## config.mk

```make
export PLATFORM = asap7
export DESIGN_NAME = aes_mixcolumns_iter
export DESIGN_NICKNAME = d
export VERILOG_FILES = /design/src/rtl/aes_mixcolumns_iter.sv
export SDC_FILE = /design/constraint.sdc
export NUM_CORES = 1
export LEC_CHECK = 0
export ABC_AREA = 1
export BUFFER_PORTS_ARGS = -buffer_cell BUFx2_ASAP7_75t_R
export CAP_MARGIN = 20
export CORE_AREA = 2.5 2.5 20.8 21
export CORNER = TC
export CTS_CLUSTER_DIAMETER = 10
export DETAILED_ROUTE_END_ITERATION = 12
export DIE_AREA = 0 0 23.3 23.5
export GPL_TIMING_DRIVEN = 0
export PLACE_DENSITY_LB_ADDON = 0.15
export SLEW_MARGIN = 20
export SYNTH_ARGS = -nofsm -noshare
export SYNTH_HDL_FRONTEND = slang
export SYNTH_SLANG_ARGS = --single-unit
export TNS_END_PERCENT = 1
```

## constraint.sdc

```tcl
# times in ps, capacitances in fF
create_clock -name clk -period 670 [get_ports clk]
set_input_delay 33.5 -clock clk [delete_from_list [all_inputs] [get_ports clk]]
set_output_delay 33.5 -clock clk [all_outputs]
set_load 2 [all_outputs]
```

## src/rtl/aes_mixcolumns_iter.sv

```systemverilog
// Iterative AES forward MixColumns. A captured 128-bit state is transformed
// COLS_PER_CYCLE columns per cycle into a result register, then held until
// the downstream handshake. A bypass flag (final round) copies columns through
// unchanged with identical timing.
module aes_mixcolumns_iter #(
    parameter int COLS_PER_CYCLE = 1
) (
    input  logic         clk,
    input  logic         rst_n,
    input  logic         in_valid,
    output logic         in_ready,
    input  logic [127:0] in_data,
    input  logic         in_bypass,
    output logic         out_valid,
    input  logic         out_ready,
    output logic [127:0] out_data,
    output logic         out_bypass
);

    // Column counter step and the counter value seen on the final BUSY cycle.
    localparam logic [1:0] CNT_STEP = 2'(COLS_PER_CYCLE);
    localparam logic [1:0] CNT_LAST = 2'(4 - COLS_PER_CYCLE);

    generate
        if (COLS_PER_CYCLE != 1 && COLS_PER_CYCLE != 2 && COLS_PER_CYCLE != 4) begin : g_cfg_error
            $error("aes_mixcolumns_iter: COLS_PER_CYCLE must be 1, 2 or 4");
        end
    endgenerate

    typedef enum logic [1:0] {
        IDLE,
        BUSY,
        DONE
    } state_t;

    state_t           state_q, state_d;
    logic [1:0]       cnt_q, cnt_d;
    // Index 0 maps to bits [127:96], i.e. column 0 (bytes 0..3).
    logic [0:3][31:0] src_q, src_d;
    logic [0:3][31:0] res_q, res_d;
    logic             byp_q, byp_d;

    // GF(2^8) multiply by x modulo x^8+x^4+x^3+x+1.
    function automatic logic [7:0] xtime(input logic [7:0] b);
        return {b[6:0], 1'b0} ^ (b[7] ? 8'h1b : 8'h00);
    endfunction

    // One column; row 0 lives in the most significant byte.
    function automatic logic [31:0] mix_col(input logic [31:0] col);
        logic [7:0] a0, a1, a2, a3;
        logic [7:0] b0, b1, b2, b3;
        a0 = col[31:24];
        a1 = col[23:16];
        a2 = col[15:8];
        a3 = col[7:0];
        b0 = xtime(a0) ^ xtime(a1) ^ a1 ^ a2 ^ a3;
        b1 = a0 ^ xtime(a1) ^ xtime(a2) ^ a2 ^ a3;
        b2 = a0 ^ a1 ^ xtime(a2) ^ xtime(a3) ^ a3;
        b3 = xtime(a0) ^ a0 ^ a1 ^ a2 ^ xtime(a3);
        return {b0, b1, b2, b3};
    endfunction

    // Next-state, datapath update and handshake outputs.
    always_comb begin
        // NOTE: every signal driven here gets a default first so that no path
        // leaves it unassigned, which would otherwise infer a latch.
        state_d   = state_q;
        cnt_d     = cnt_q;
        src_d     = src_q;
        res_d     = res_q;
        byp_d     = byp_q;
        in_ready  = (state_q == IDLE) && rst_n;
        out_valid = (state_q == DONE) && rst_n;

        unique case (state_q)
            IDLE: begin
                if (in_valid) begin
                    src_d   = in_data;
                    byp_d   = in_bypass;
                    cnt_d   = 2'd0;
                    state_d = BUSY;
                end
            end
            BUSY: begin
                for (int k = 0; k < COLS_PER_CYCLE; k++) begin
                    res_d[cnt_q + 2'(k)] = byp_q ? src_q[cnt_q + 2'(k)]
                                                 : mix_col(src_q[cnt_q + 2'(k)]);
                end
                // Counter holds on the last pass so it only wraps on BUSY entry.
                if (cnt_q == CNT_LAST) begin
                    state_d = DONE;
                end else begin
                    cnt_d = cnt_q + CNT_STEP;
                end
            end
            DONE: begin
                if (out_ready) begin
                    state_d = IDLE;
                end
            end
            default: state_d = IDLE;
        endcase
    end

    // Control state and visible result, cleared by synchronous reset.
    always_ff @(posedge clk) begin
        // NOTE: sequential state uses non-blocking assignments so every register
        // samples the pre-edge values regardless of statement order.
        if (!rst_n) begin
            state_q <= IDLE;
            cnt_q   <= 2'd0;
            res_q   <= '0;
            byp_q   <= 1'b0;
        end else begin
            state_q <= state_d;
            cnt_q   <= cnt_d;
            res_q   <= res_d;
            byp_q   <= byp_d;
        end
    end

    // Captured input word.
    always_ff @(posedge clk) begin
        // NOTE: the source register is not reset; it is always written on
        // acceptance before BUSY reads it, so its reset value is never observed.
        src_q <= src_d;
    end

    assign out_data   = res_q;
    assign out_bypass = byp_q;

endmodule

```

Word level (Yosys, flattened, before mapping):

Cells that the tools add are included.

* bits in registers: 261
* input port bits: 133
* output and inout bits: 131
* word-level logic and storage cells: 68

* $add $sub $neg: 1
* magnitude comparators: 2
* eq/ne operators: 7
* mux-type cells: 18
* bitwise logic cells: 21
* reductions and logical operators: 8

Operators by type and width (number)
* 128-bit bitwise mux: 1
* 32-bit two-way mux: 4
* 8-bit bitwise XOR: 16
* 32-bit binary-select mux with 2-bit select: 1
* 32-bit demux with 2-bit select: 1
* 8-bit by 5-bit bitwise XOR with 8-bit output: 4
* 5-bit two-way mux: 4
* 2-bit two-way mux: 5
* 2-bit inequality test (second input constant): 4
* 2-bit case mux with 3 select lines: 1
* 3-bit AND reduction: 2
* 2-bit equality test (second input constant): 2
* 2-bit case mux with 2 select lines: 1
* 3-bit greater-or-equal comparator (second input constant): 1
* 1-bit logical AND: 3
* 3-bit by 1-bit < comparator with 1-bit output (second input constant): 1
* 2-bit inverter with 3-bit output: 1
* 2-bit by 1-bit adder with 2-bit output (second input constant): 1
* 2-bit by 1-bit equality test with 1-bit output (second input constant): 1
* 2-bit logical NOT: 1
* 2-bit AND reduction: 1
* 2-bit nonzero test: 1

Longest topological paths before layout:

Gate-level depths: netlist of the first run.

* depth after elaboration: 12
* depth in mapped cells: 15
* depth with buffers taken out: 12

Least setup slack after synthesis of the first run:

Ideal clock, no wire load.

* path type: reg-to-reg
* from: reg cnt_q[0]
* to: reg res_q (netlist bit out_data[39])
* library setup time: 21.1 ps
* arrival time: 306.9 ps
* required time: 648.9 ps
* slack: 341.9 ps
* cell stages (with the launch flop): 14
* buffers on the path: 3
* clock period less this slack: 328.1 ps
* path through: DFFHQNx1 > BUFx6f > INVx4 > BUFx12f > BUFx12f > NOR2x2 > OAI21x1 > NAND2x2 > XNOR2x2 > NOR2x1 > OAI21x1 > NAND2x1 > AOI21x1 > AOI21x1

* longest elaborated chain between the ends: 11
* elaborated cells on any way between the ends: 17
* those cells by class: 2 x order compare; 7 x mux; 7 x bitwise; 1 x reduce/logical

RTL lines
* start: declaration: RTL line 37 `logic [1:0] cnt_q, cnt_d;`
* start signal: assignment: RTL line 116 `cnt_q <= cnt_d;`
* 2-bit inverter with 3-bit output (*): RTL line 86, 87
* 32-bit binary-select mux with 2-bit select: RTL line 86, 87
* 32-bit two-way mux (implied by the code) (2 in series): RTL line 86, 87
* 8-bit by 5-bit bitwise XOR with 8-bit output: RTL line 45 `return {b[6:0], 1'b0} ^ (b[7] ? 8'h1b : 8'h00);`
* 8-bit bitwise XOR (4 in series): RTL line 59 `b3 = xtime(a0) ^ a0 ^ a1 ^ a2 ^ xtime(a3);`
* 32-bit two-way mux: RTL line 86 `res_d[cnt_q + 2'(k)] = byp_q ? src_q[cnt_q + 2'(k)]`
* 128-bit bitwise mux (*): RTL line 86
* end signal: assignment: RTL line 117 `res_q <= res_d;`
* end: declaration: RTL line 40 `logic [0:3][31:0] res_q, res_d;`

Mark *: on every way between the ends. The rest lies on a longest branch, timed or not. The select of a mux whose other input is x is not followed.
A chain may end at the register's enable or synchronous reset.

Final worst setup path of the first run:

* from: reg cnt_q[0]
* to: reg res_q (netlist bit out_data[69])

The elaborated chain is that of the path after synthesis.

==> summary.txt, run 1 <==
Outcome
  – Outcome: finished clean

Yosys
  – Mean instance size in the synthesized netlist: 0.128 sq um
  – Unique masters post-synth: 29
  – Netlist area before placement: 200 sq um
  – Flops & latches, synth: 261
  – Cells after Synth: 1561
  – Most numerous cell in the Yosys netlist: DFFHQNx1
  – Commonest cells in the netlist: 261 x DFFHQNx1, 259 x AO21x1, 236 x NOR2x1, 205 x AOI21x1, 175 x INVx1
  – Area fraction of the dominant cell type after synthesis: 38.0%
  – Share of synthesized registers carrying an async set or reset: 0%
  – Prevailing post-synth register cell: DFFHQNx1
  – YS warnings: 1
  – Total nets after synthesis: 1694
  – Biggest area contributors in the synthesized netlist: DFFHQNx1 38%, AOI21x1 12%, AO21x1 11%
  – Sequential area share after synthesis: 38.0%
  – Synth area leader: DFFHQNx1

STA
  – Headroom to the max-slew limit: 75.2%
  – # setup viols final: 0
  – Fin crit period: 397 ps
  – Share of the cycle needed by the critical path after routing: 59.2%
  – Worst Tran Pin Value: 79.4 ps
  – Min setup slack post-route: 273 ps
  – Final max-slew violation count: 0
  – Maximum clock frequency: 2520 MHz
  – Hold Vio Cnt, Final: 0
  – Final TNS setup: 0 ps
  – Unrepaired setup endpoints after global routing: false
  – Final worst clock skew: 8.73 ps

Place
  – Number of port buffers: 263
  – Worst setup timing slack at the placement stage: 296 ps
  – DP HPWL: 4170 um
  – Final estimated routing congestion in global placement: 0.590
  – Count of placed standard cells including taps: 1958

Layout
  – Filler-free cell count of the finished design: 2503
  – Layout Nets: 2485
  – Sequential cell area: 76.1 sq um
  – Ant diodes: 0
  – Fillcell total: 1300
  – Area growth from synthesis to final layout: 33.3%
  – Proportion of layout cells with a drive suffix above 1: 44.3%
  – Area of the multi-input gates: 106 sq um

Pwr
  – Peak supply drop: 2230 uV
  – Internal power: 1.04 mW
  – Reported net switching power: 0.613 mW
  – Combinational share of power: 43.1%
  – Clock network fraction of design power: 22.5%
  – Fraction of power consumed by sequential logic: 34.4%
  – Ratio of total power to cell area: 6200 nW/um^2
  – Switching power as a share of total power: 37.1%
  – P_leak: 236 nW

GRT
  – Maximum number of pins on one net before global-route repair: 15
  – Via count of the first global-routing pass: 16.0k
  – All-Layer GR Usage: 13.1%
  – Leftover overflow at the end of global routing: 0
  – First-pass GRT wire length: 9120 um

Worst setup path
  – Worst Path Required: 764 ps
  – CP Buf/Inv Count: 5
  – Crit path max-delay cell type: DFFHQNx1
  – CP top delay family: buffers and inverters
  – Critical path type: register to register
  – Crit Reg-Reg Startpoint: cnt_q[0]$_SDFFE_PN0P_
  – Largest stage delay on the critical path: 56 ps
  – Worst setup startpoint: cnt_q[0]$_SDFFE_PN0P_
  – Critical path capture point type: register
  – Most prevalent standard cell on the critical path: AOI21x1
  – Biggest fanout along the worst timing path: 10
  – CP arrival: 490 ps
  – Worst path cell trace: BUFx6f > INVx4 > BUFx12f > BUFx12f > NOR2x1 > OAI21x1 > NAND2x2 > INVx3 > NAND2x1 > AOI21x1 > OAI21x1 > NAND2x1 > AOI21x1 > AOI21x1
  – Kind of start point of the critical path: register

Floorplan
  – Effective utilization at floorplan: 60.6%
  – Standard-cell rows: 67
  – Number of primary I/O pins: 264
  – Die area: 548 sq um
  – Die width: 23.3 um
  – Placeable core region: 330 sq um
  – Chip Height: 23.5 um

Clock tree
  – Depth of the CTS H-tree: 1
  – Num CTS Buffers: 31
  – CTS root buf: BUFx4
  – Clock-pin slew reported for the worst setup and hold paths after clock tree synthesis: 17 ps
  – Worst skew pair latency: 107 ps
  – Number of gates given a new drive strength after cts: 0
  – Clock tree buffer depth: 3
  – Clk sinks: 261
  – Clock tree from TritonCTS: done

Routing
  – DRT iter0 DRCs: 253
  – First-pass iteration count of the detailed router: 4
  – Number of vias in the routed layout: 17.9k
  – Post-route ant nets: 0
  – DRC violations left: 0
  – Per-cell via count in the routed design: 7.16
  – Routed WL per cell: 2.72 um
  – Wirelength, routed: 6810 um

Hold path
  – Start point of the worst min-delay path: in_data[68]
  – Worst min path class: input pin to register

Run
  – Reported max-cap violation count: 0
==> layout by cell type (no fill, tap or decap), types with 26 or more instances in the layout <==
cell and count:
OAI21x1 66, BUFx8 28, XOR2x2 58, AND2x2 33, XOR2x1 26, BUFx2 842, DFFHQNx1 261, NOR2x1 236
NAND2x1 80, AOI21x1 205, INVx1 175, AO21x1 259
==> through the flow <==
step | hold WS (ps) | cell area [sq um] | util, % | power, mW
floorplan | 36.6 | 200 | - | 1.10
global placement | 58.3 | 223 | 67.6 | 1.20
detailed placement | 58.6 | 223 | 67.6 | 1.20
CTS | -4.16 | 260 | 78.7 | 1.61
global route | -2.32 | 267 | 80.8 | 1.69
finish | 2.43 | 267 | 80.8 | 1.65
==> layout make-up <==
type	instances	area share (%)
multi-input combinational	1019	39.9
sequential	261	28.5
buffer	101	3.60
inverter	180	3.00
tap	134	1.47
clock buffer	50	2.77
timing repair buffer	758	20.7
==> repair_timing <==
| item | 4_1_cts | 5_1_grt |
|---|---|---|
| setup buffers | 0 | 0 |
| endpoints found under the hold margin | 132 | 93 |
| hold buffers | 402 | 93 |
==> registers in the layout (all words and copies together) (netlist names) <==
| signal | count |
|---|---|
| out_data | 128 |
| out_bypass | 1 |
| src_q | 128 |
| state_q | 2 |
| cnt_q | 2 |
==> worst register-to-register path: stages, from the launching register on <==
cell,delay [ps]
DFFHQNx1,56
BUFx6f,26
INVx4,13
BUFx12f,23
BUFx12f,33
NOR2x1,22
OAI21x1,16
NAND2x2,33
INVx3,25
NAND2x1,33
AOI21x1,17
OAI21x1,17
NAND2x1,13
AOI21x1,38
AOI21x1,21
==> routing by layer <==
metal	global-route usage, %	part of all wire (%)	vias up	routed length [um]
M1	-	-	6502	-
M2	26.6	30	9275	2020
M3	28.6	49	1822	3330
M4	4.77	16	322	1060
M5	3.53	5.8	0	397
M6	0	0	0	0
M7	0	0	-	0
==> logic make-up after synthesis <==
logic type / count (synthesis) / synth area share (%)
AO/OA/AOI/OAI: 534 / 27.3
buffers and inverters: 281 / 8.79
XOR/XNOR: 94 / 7.73
AND/OR/NAND/NOR: 391 / 18.1
flip-flops: 261 / 38.0
==> power by group through the flow <==
stage	Clock (mW)	Sequential, mW	Combinational, mW
after floorplan	0	0.574	0.522
after global placement	0	0.578	0.619
after detailed placement	0	0.579	0.625
after CTS	0.365	0.565	0.685
after global routing	0.382	0.569	0.736
final	0.371	0.569	0.713
==> path summary, 6_finish.rpt <==
check / endpoint / slack (ps) / cells after the start
worst max-delay path: out_data[69]$_SDFFE_PN0P_ / 273 / 14
worst min-delay path: src_q[68]$_DFFE_PP_ / 2 / 5
worst max register to register: out_data[69]$_SDFFE_PN0P_ / 273 / 14
worst min register to register: out_data[30]$_SDFFE_PN0P_ / 66 / 2
Power figures use the tool's default switching activity.
==> run 2, diff against run 1 <==
CORE_AREA = 2.5 2.5 22.3 22.5   (was 2.5 2.5 20.8 21)
DIE_AREA = 0 0 24.8 25   (was 0 0 23.3 23.5)
clock period = 355 ps   (was 670 ps; I/O delays follow)
==> summary.txt, run 2 (synthesis gave the netlist of run 1 again) <==
Place
  – Final estimated routing congestion in global placement: 0.578
  – Count of placed standard cells including taps: 1970
  – Instance area at placement: 224 sq um
  – DP HPWL: 4310 um
  – Number of port buffers: 263

Layout
  – Summed area of non-filler cells in the final layout: 275 sq um
  – Commonest non-fill, non-tap cells in the layout: 878 x BUFx2, 261 x DFFHQNx1, 259 x AO21x1
  – Ant diodes: 0
  – Most common cell after layout, fill and taps aside: BUFx2
  – Fillcell total: 1868
  – Area growth from synthesis to final layout: 37.2%
  – Filler-free cell count of the finished design: 2591
  – Proportion of layout cells with a drive suffix above 1: 46.7%
  – Layout Nets: 2555

STA
  – # setup viols final: 113
  – Maximum clock frequency: 2700 MHz
  – Worst Tran Pin Value: 79.4 ps
  – Fin crit period: 370 ps
  – Final TNS setup: -726 ps
  – Headroom to the max-slew limit: 75.2%
  – Min setup slack post-route: -15.3 ps
  – Final worst clock skew: 8.90 ps
  – Unrepaired setup endpoints after global routing: true
  – Hold Vio Cnt, Final: 0
  – Final max-slew violation count: 0
  – Share of the cycle needed by the critical path after routing: 104%

Floorplan
  – Effective utilization at floorplan: 51.5%
  – Die width: 24.8 um
  – Placeable core region: 388 sq um
  – Number of primary I/O pins: 264
  – Standard-cell rows: 73
  – Chip Height: 25 um
  – Die area: 620 sq um

Routing
  – Per-cell via count in the routed design: 6.64
  – M4 wirelength from detailed routing: 809 um
  – First-pass iteration count of the detailed router: 4
  – Number of vias in the routed layout: 17.2k
  – DRC violations left: 0
  – M2 Wirelength: 2100 um
  – Routed WL per cell: 2.46 um
  – Post-route ant nets: 0
  – DRT iter0 DRCs: 284
  – M3 Routed Length: 3160 um
  – Wirelength, routed: 6370 um

Pwr
  – Ratio of total power to cell area: 11600 nW/um^2
  – Peak supply drop: 3720 uV
  – P_leak: 245 nW

Hold path
  – Start point of the worst min-delay path: in_data[47]
  – Sink of the worst hold path: src_q[47]$_DFFE_PP_
  – Worst min path class: input pin to register
  – Hold path depth: 6

Clock tree
  – Clk sinks: 261
  – Worst skew pair latency: 99 ps
  – Depth of the CTS H-tree: 2
  – Num CTS Buffers: 34
  – Clock tree buffer depth: 3
  – Clock tree from TritonCTS: done
  – CTS root buf: BUFx4
  – Clock-pin slew reported for the worst setup and hold paths after clock tree synthesis: 16 ps

Worst setup path
  – Worst Path Required: 434 ps
  – Critical path capture point type: register
  – Worst path cell trace: BUFx6f > INVx6 > BUFx12f > BUFx12f > NOR2x1 > OAI21x1 > NAND2x2 > XNOR2x2 > NOR2x1 > OAI21x1 > NAND2x1 > AOI21x1 > AOI21x1
  – Internal reg-to-reg setup slack: -15 ps
  – Critical path type: register to register
  – Crit path max-delay cell type: DFFHQNx1
  – Crit Reg-Reg Startpoint: cnt_q[0]$_SDFFE_PN0P_
  – CP arrival: 450 ps
  – Largest stage delay on the critical path: 55 ps
  – Destination of the worst register-to-register timing path: out_data[103]$_SDFFE_PN0P_
  – Kind of start point of the critical path: register
  – Biggest fanout along the worst timing path: 8
  – R2R cell count: 13

GRT
  – All-Layer GR Usage: 11.4%
  – Most used routing layer in global routing: M3
  – M2 global-route usage: 23.6%
  – Global routing usage on M4: 4.38%
  – Maximum number of pins on one net before global-route repair: 12
  – Leftover overflow at the end of global routing: 0
  – GR M3 Demand/Resource: 24.4%
  – Via count of the first global-routing pass: 15.6k
  – First-pass GRT wire length: 8870 um

Run
  – Reported max-cap violation count: 0

Outcome
  – Outcome: complete, but fails checks
  – Failing checks: negative setup slack
==> run 2: cell type report <==
class	count	area (sq um)	area share [%]
buffer	101	9.84	3.58
clock buffer	56	7.42	2.70
clock inverter	3	0.262	0.0956
inverter	180	8.11	2.95
multi-input combinational	1019	107	39.0
sequential	261	76.1	27.7
tap	146	4.26	1.55
timing repair buffer	825	61.4	22.4
==> run 2: worst max path at each step <==
stage	cells after the start	slack (ps)	startpoint	endpoint
after floorplan	13	27	cnt_q[0]$_SDFFE_PN0P_	out_data[39]$_SDFFE_PN0P_
after global placement	13	-17	cnt_q[0]$_SDFFE_PN0P_	out_data[38]$_SDFFE_PN0P_
after detailed placement	13	-20	cnt_q[0]$_SDFFE_PN0P_	out_data[38]$_SDFFE_PN0P_
after CTS	15	-6	cnt_q[0]$_SDFFE_PN0P_	out_data[38]$_SDFFE_PN0P_
after global routing	12	-21	cnt_q[0]$_SDFFE_PN0P_	out_data[73]$_SDFFE_PN0P_
final	13	-15	cnt_q[0]$_SDFFE_PN0P_	out_data[103]$_SDFFE_PN0P_
==> run 2: per-layer routing <==
metal / part of all wire (%) / up-vias
M3: 50 / 1205
M4: 13 / 207
M2: 33 / 9142
M7: 0 / -
M5: 4.7 / 0
M6: 0 / 0
M1: - / 6650
==> run 2: what timing repair did <==
action,CTS,global route
resized for setup,19,15
pin swaps,29,57
endpoints found under the hold margin,133,113
setup buffers,21,13
setup endpoints to repair,104,125
hold buffers,411,113
cloned,3,1
==> run 2: report_power, final <==
group          switching [mW]  internal (mW)  total (mW)
clock                   0.327          0.379       0.706
combinational           0.767          0.641        1.41
sequential             0.0732          0.997        1.07
total                    1.17           2.02        3.19
==> run 2: through the flow <==
stage	worst slack, ps	util (%)	hold WS, ps	total power, mW
CTS	-5.59	68.1	-12.3	3.11
detailed placement	-20.5	57.5	42.8	2.28
global placement	-16.7	57.5	42.6	2.27
floorplan	26.9	-	20.8	2.07
finish	-15.3	70.7	8.04	3.19
global route	-20.6	70.7	1.45	3.27
==> run 2: worst max-delay path: cells and delay by family, from the launching register on <==
kind / cells / cell delay, ps
buffers and inverters: 4 / 79
AO/OA/AOI/OAI: 4 / 75
AND/OR/NAND/NOR: 4 / 74
XOR/XNOR: 1 / 53
flip-flops: 1 / 55
==> run 3, diff against run 2 <==
REMOVE_ABC_BUFFERS = 1   (was default)
==> summary.txt, run 3 (synthesis gave the netlist of run 1 again) <==
Worst setup path
  – Destination of the worst register-to-register timing path: out_data[51]$_SDFFE_PN0P_
  – Crit Reg-Reg Startpoint: cnt_q[0]$_SDFFE_PN0P_
  – CP arrival: 481 ps
  – Internal reg-to-reg setup slack: -40 ps
  – CP top delay family: XOR/XNOR gates
  – Kind of start point of the critical path: register
  – CP Buf/Inv Count: 4
  – R2R cell count: 12
  – Largest stage delay on the critical path: 75 ps
  – Crit path max-delay cell type: DFFHQNx3
  – Biggest fanout along the worst timing path: 7
  – Worst Path Required: 441 ps
  – Critical path capture point type: register
  – Worst path cell trace: BUFx16f > BUFx16f > BUFx6f > INVx8 > NOR2x1 > OAI21x1 > NAND2x2 > XOR2x2 > XOR2x2 > XOR2x1 > AOI21x1 > AOI21x1
  – Critical path type: register to register

Floorplan
  – Number of primary I/O pins: 264
  – Standard-cell rows: 73
  – Chip Height: 25 um
  – Die area: 620 sq um
  – Effective utilization at floorplan: 51.5%
  – Placeable core region: 388 sq um
  – Die width: 24.8 um

Routing
  – Wirelength, routed: 5880 um
  – Post-route ant nets: 0
  – DRT iter0 DRCs: 290
  – Routed WL per cell: 2.31 um
  – First-pass iteration count of the detailed router: 4
  – DRC violations left: 0
  – Number of vias in the routed layout: 16.9k
  – Per-cell via count in the routed design: 6.62

Pwr
  – P_leak: 257 nW
  – Ratio of total power to cell area: 11400 nW/um^2
  – Peak supply drop: 3500 uV

Layout
  – Proportion of layout cells with a drive suffix above 1: 46.2%
  – Ant diodes: 0
  – Summed area of non-filler cells in the final layout: 278 sq um
  – Commonest non-fill, non-tap cells in the layout: 801 x BUFx2, 259 x AO21x1, 258 x DFFHQNx1
  – Most common cell after layout, fill and taps aside: BUFx2
  – Layout Nets: 2513
  – Area growth from synthesis to final layout: 38.9%
  – Fillcell total: 1807
  – Final core utilization: 71.6%

STA
  – Share of the cycle needed by the critical path after routing: 111%
  – Final worst clock skew: 6.06 ps
  – Unrepaired setup endpoints after global routing: true
  – Final max-slew violation count: 0
  – Final TNS setup: -3830 ps
  – Worst Tran Pin Value: 119 ps
  – Maximum clock frequency: 2530 MHz
  – Min setup slack post-route: -39.9 ps
  – Fin crit period: 395 ps
  – Headroom to the max-slew limit: 62.9%
  – Hold Vio Cnt, Final: 0
  – # setup viols final: 128

GRT
  – Maximum number of pins on one net before global-route repair: 50
  – Leftover overflow at the end of global routing: 0
  – Most used routing layer in global routing: M2
  – GR M3 Demand/Resource: 20.1%
  – Global routing usage on M4: 3.81%
  – First-pass GRT wire length: 8180 um
  – M2 global-route usage: 23.2%
  – All-Layer GR Usage: 10.3%
  – Via count of the first global-routing pass: 15.0k

Clock tree
  – Clk sinks: 261
  – Clock-pin slew reported for the worst setup and hold paths after clock tree synthesis: 15 ps
  – Depth of the CTS H-tree: 2
  – CTS root buf: BUFx4
  – Clock tree from TritonCTS: done
  – Num CTS Buffers: 34
  – Worst skew pair latency: 97 ps
  – Clock tree buffer depth: 3

Place
  – Worst setup timing slack at the placement stage: -188 ps
  – Number of port buffers: 263
  – Instance area at placement: 224 sq um
  – DP HPWL: 3520 um
  – Final estimated routing congestion in global placement: 0.535

Run
  – Reported max-cap violation count: 0

Hold path
  – Hold path depth: 6
  – Worst min path class: input pin to register
  – Sink of the worst hold path: src_q[48]$_DFFE_PP_
  – Start point of the worst min-delay path: in_data[48]

Outcome
  – Outcome: complete, but fails checks
  – Failing checks: negative setup slack
## run 3: cell types whose count changed in the layout (fill, tap and decap cells not counted), moves of 4 or more
cell,previous run,this run
INVx1,171,164
BUFx16f,0,10
BUFx6f,22,36
INVx2,5,9
BUFx3,34,28
BUFx2,878,801
## run 3: layout make-up
type	count	area [sq um]	share of cell area, %
repair buffers	880	72.9	26.2
repair inverters	3	0.379	0.136
clock buffers	55	8.06	2.90
clock inverters	2	0.146	0.0525
well taps	146	4.26	1.53
flip-flops and latches	261	76.2	27.4
inverters	180	8.62	3.10
multi-input cells	1020	107	38.7
## run 3: worst max path at each step
stage,start,endpoint,slack (ps),depth (start not counted)
2_1_floorplan,state_q[0]$_SDFFE_PN0P_,out_bypass$_SDFFE_PN0P_,-778,3
3_3_place_gp,cnt_q[0]$_SDFFE_PN0P_,out_data[80]$_SDFFE_PN0P_,-992,6
3_5_place_dp,cnt_q[0]$_SDFFE_PN0P_,out_data[10]$_SDFFE_PN0P_,-188,10
4_1_cts,cnt_q[0]$_SDFFE_PN0P_,out_data[105]$_SDFFE_PN0P_,-34,14
5_1_grt,cnt_q[0]$_SDFFE_PN0P_,out_data[117]$_SDFFE_PN0P_,-51,13
6_report,cnt_q[0]$_SDFFE_PN0P_,out_data[51]$_SDFFE_PN0P_,-40,12
## run 3: stage by stage
| stage | power [mW] | hold WS (ps) | instances |
|---|---|---|---|
| after floorplan | 2.09 | 20.8 | 1460 |
| after global placement | 2.26 | 42.6 | 1869 |
| after detailed placement | 2.24 | 42.9 | 1921 |
| after CTS | 3.12 | -27.5 | 2416 |
| after global routing | 3.27 | 0.0932 | 2547 |
| final | 3.17 | 9.71 | 2547 |
## run 3: per-layer routing
layer  vias to the layer above  routed length (um)  share of wire [%]
M6                           0                   0                  0
M2                        9059                2150                 37
M4                         191                 684                 12
M5                           0                 249                4.2
M7                           -                   0                  0
M3                        1057                2790                 47
M1                        6564                   -                  -
## run 3: worst reg2reg max path: cells and delay by family, from the launching register on
family                 cells  stage delay (ps)
AO/OA/AOI/OAI              3               73
AND/OR/NAND/NOR            2               38
flip-flops                 1               75
XOR/XNOR                   3               97
buffers and inverters      4               99
## run 3: timing repair
| action | in CTS | in global routing |
|---|---|---|
| resized for setup | 54 | 8 |
| endpoints found under the setup margin | 148 | 141 |
| endpoints found under the hold margin | 169 | 118 |
| hold buffers | 404 | 122 |
| pin swaps | 47 | 31 |
| setup buffers | 26 | 8 |
| gates cloned | 8 | 1 |
## run 3: report_power, final
group / internal, mW / total [mW] / switching (mW) / leakage (nW)
Clock: 0.422 / 0.745 / 0.323 / 10.7
Combinational: 0.630 / 1.36 / 0.729 / 187
Sequential: 0.997 / 1.07 / 0.0727 / 59.0
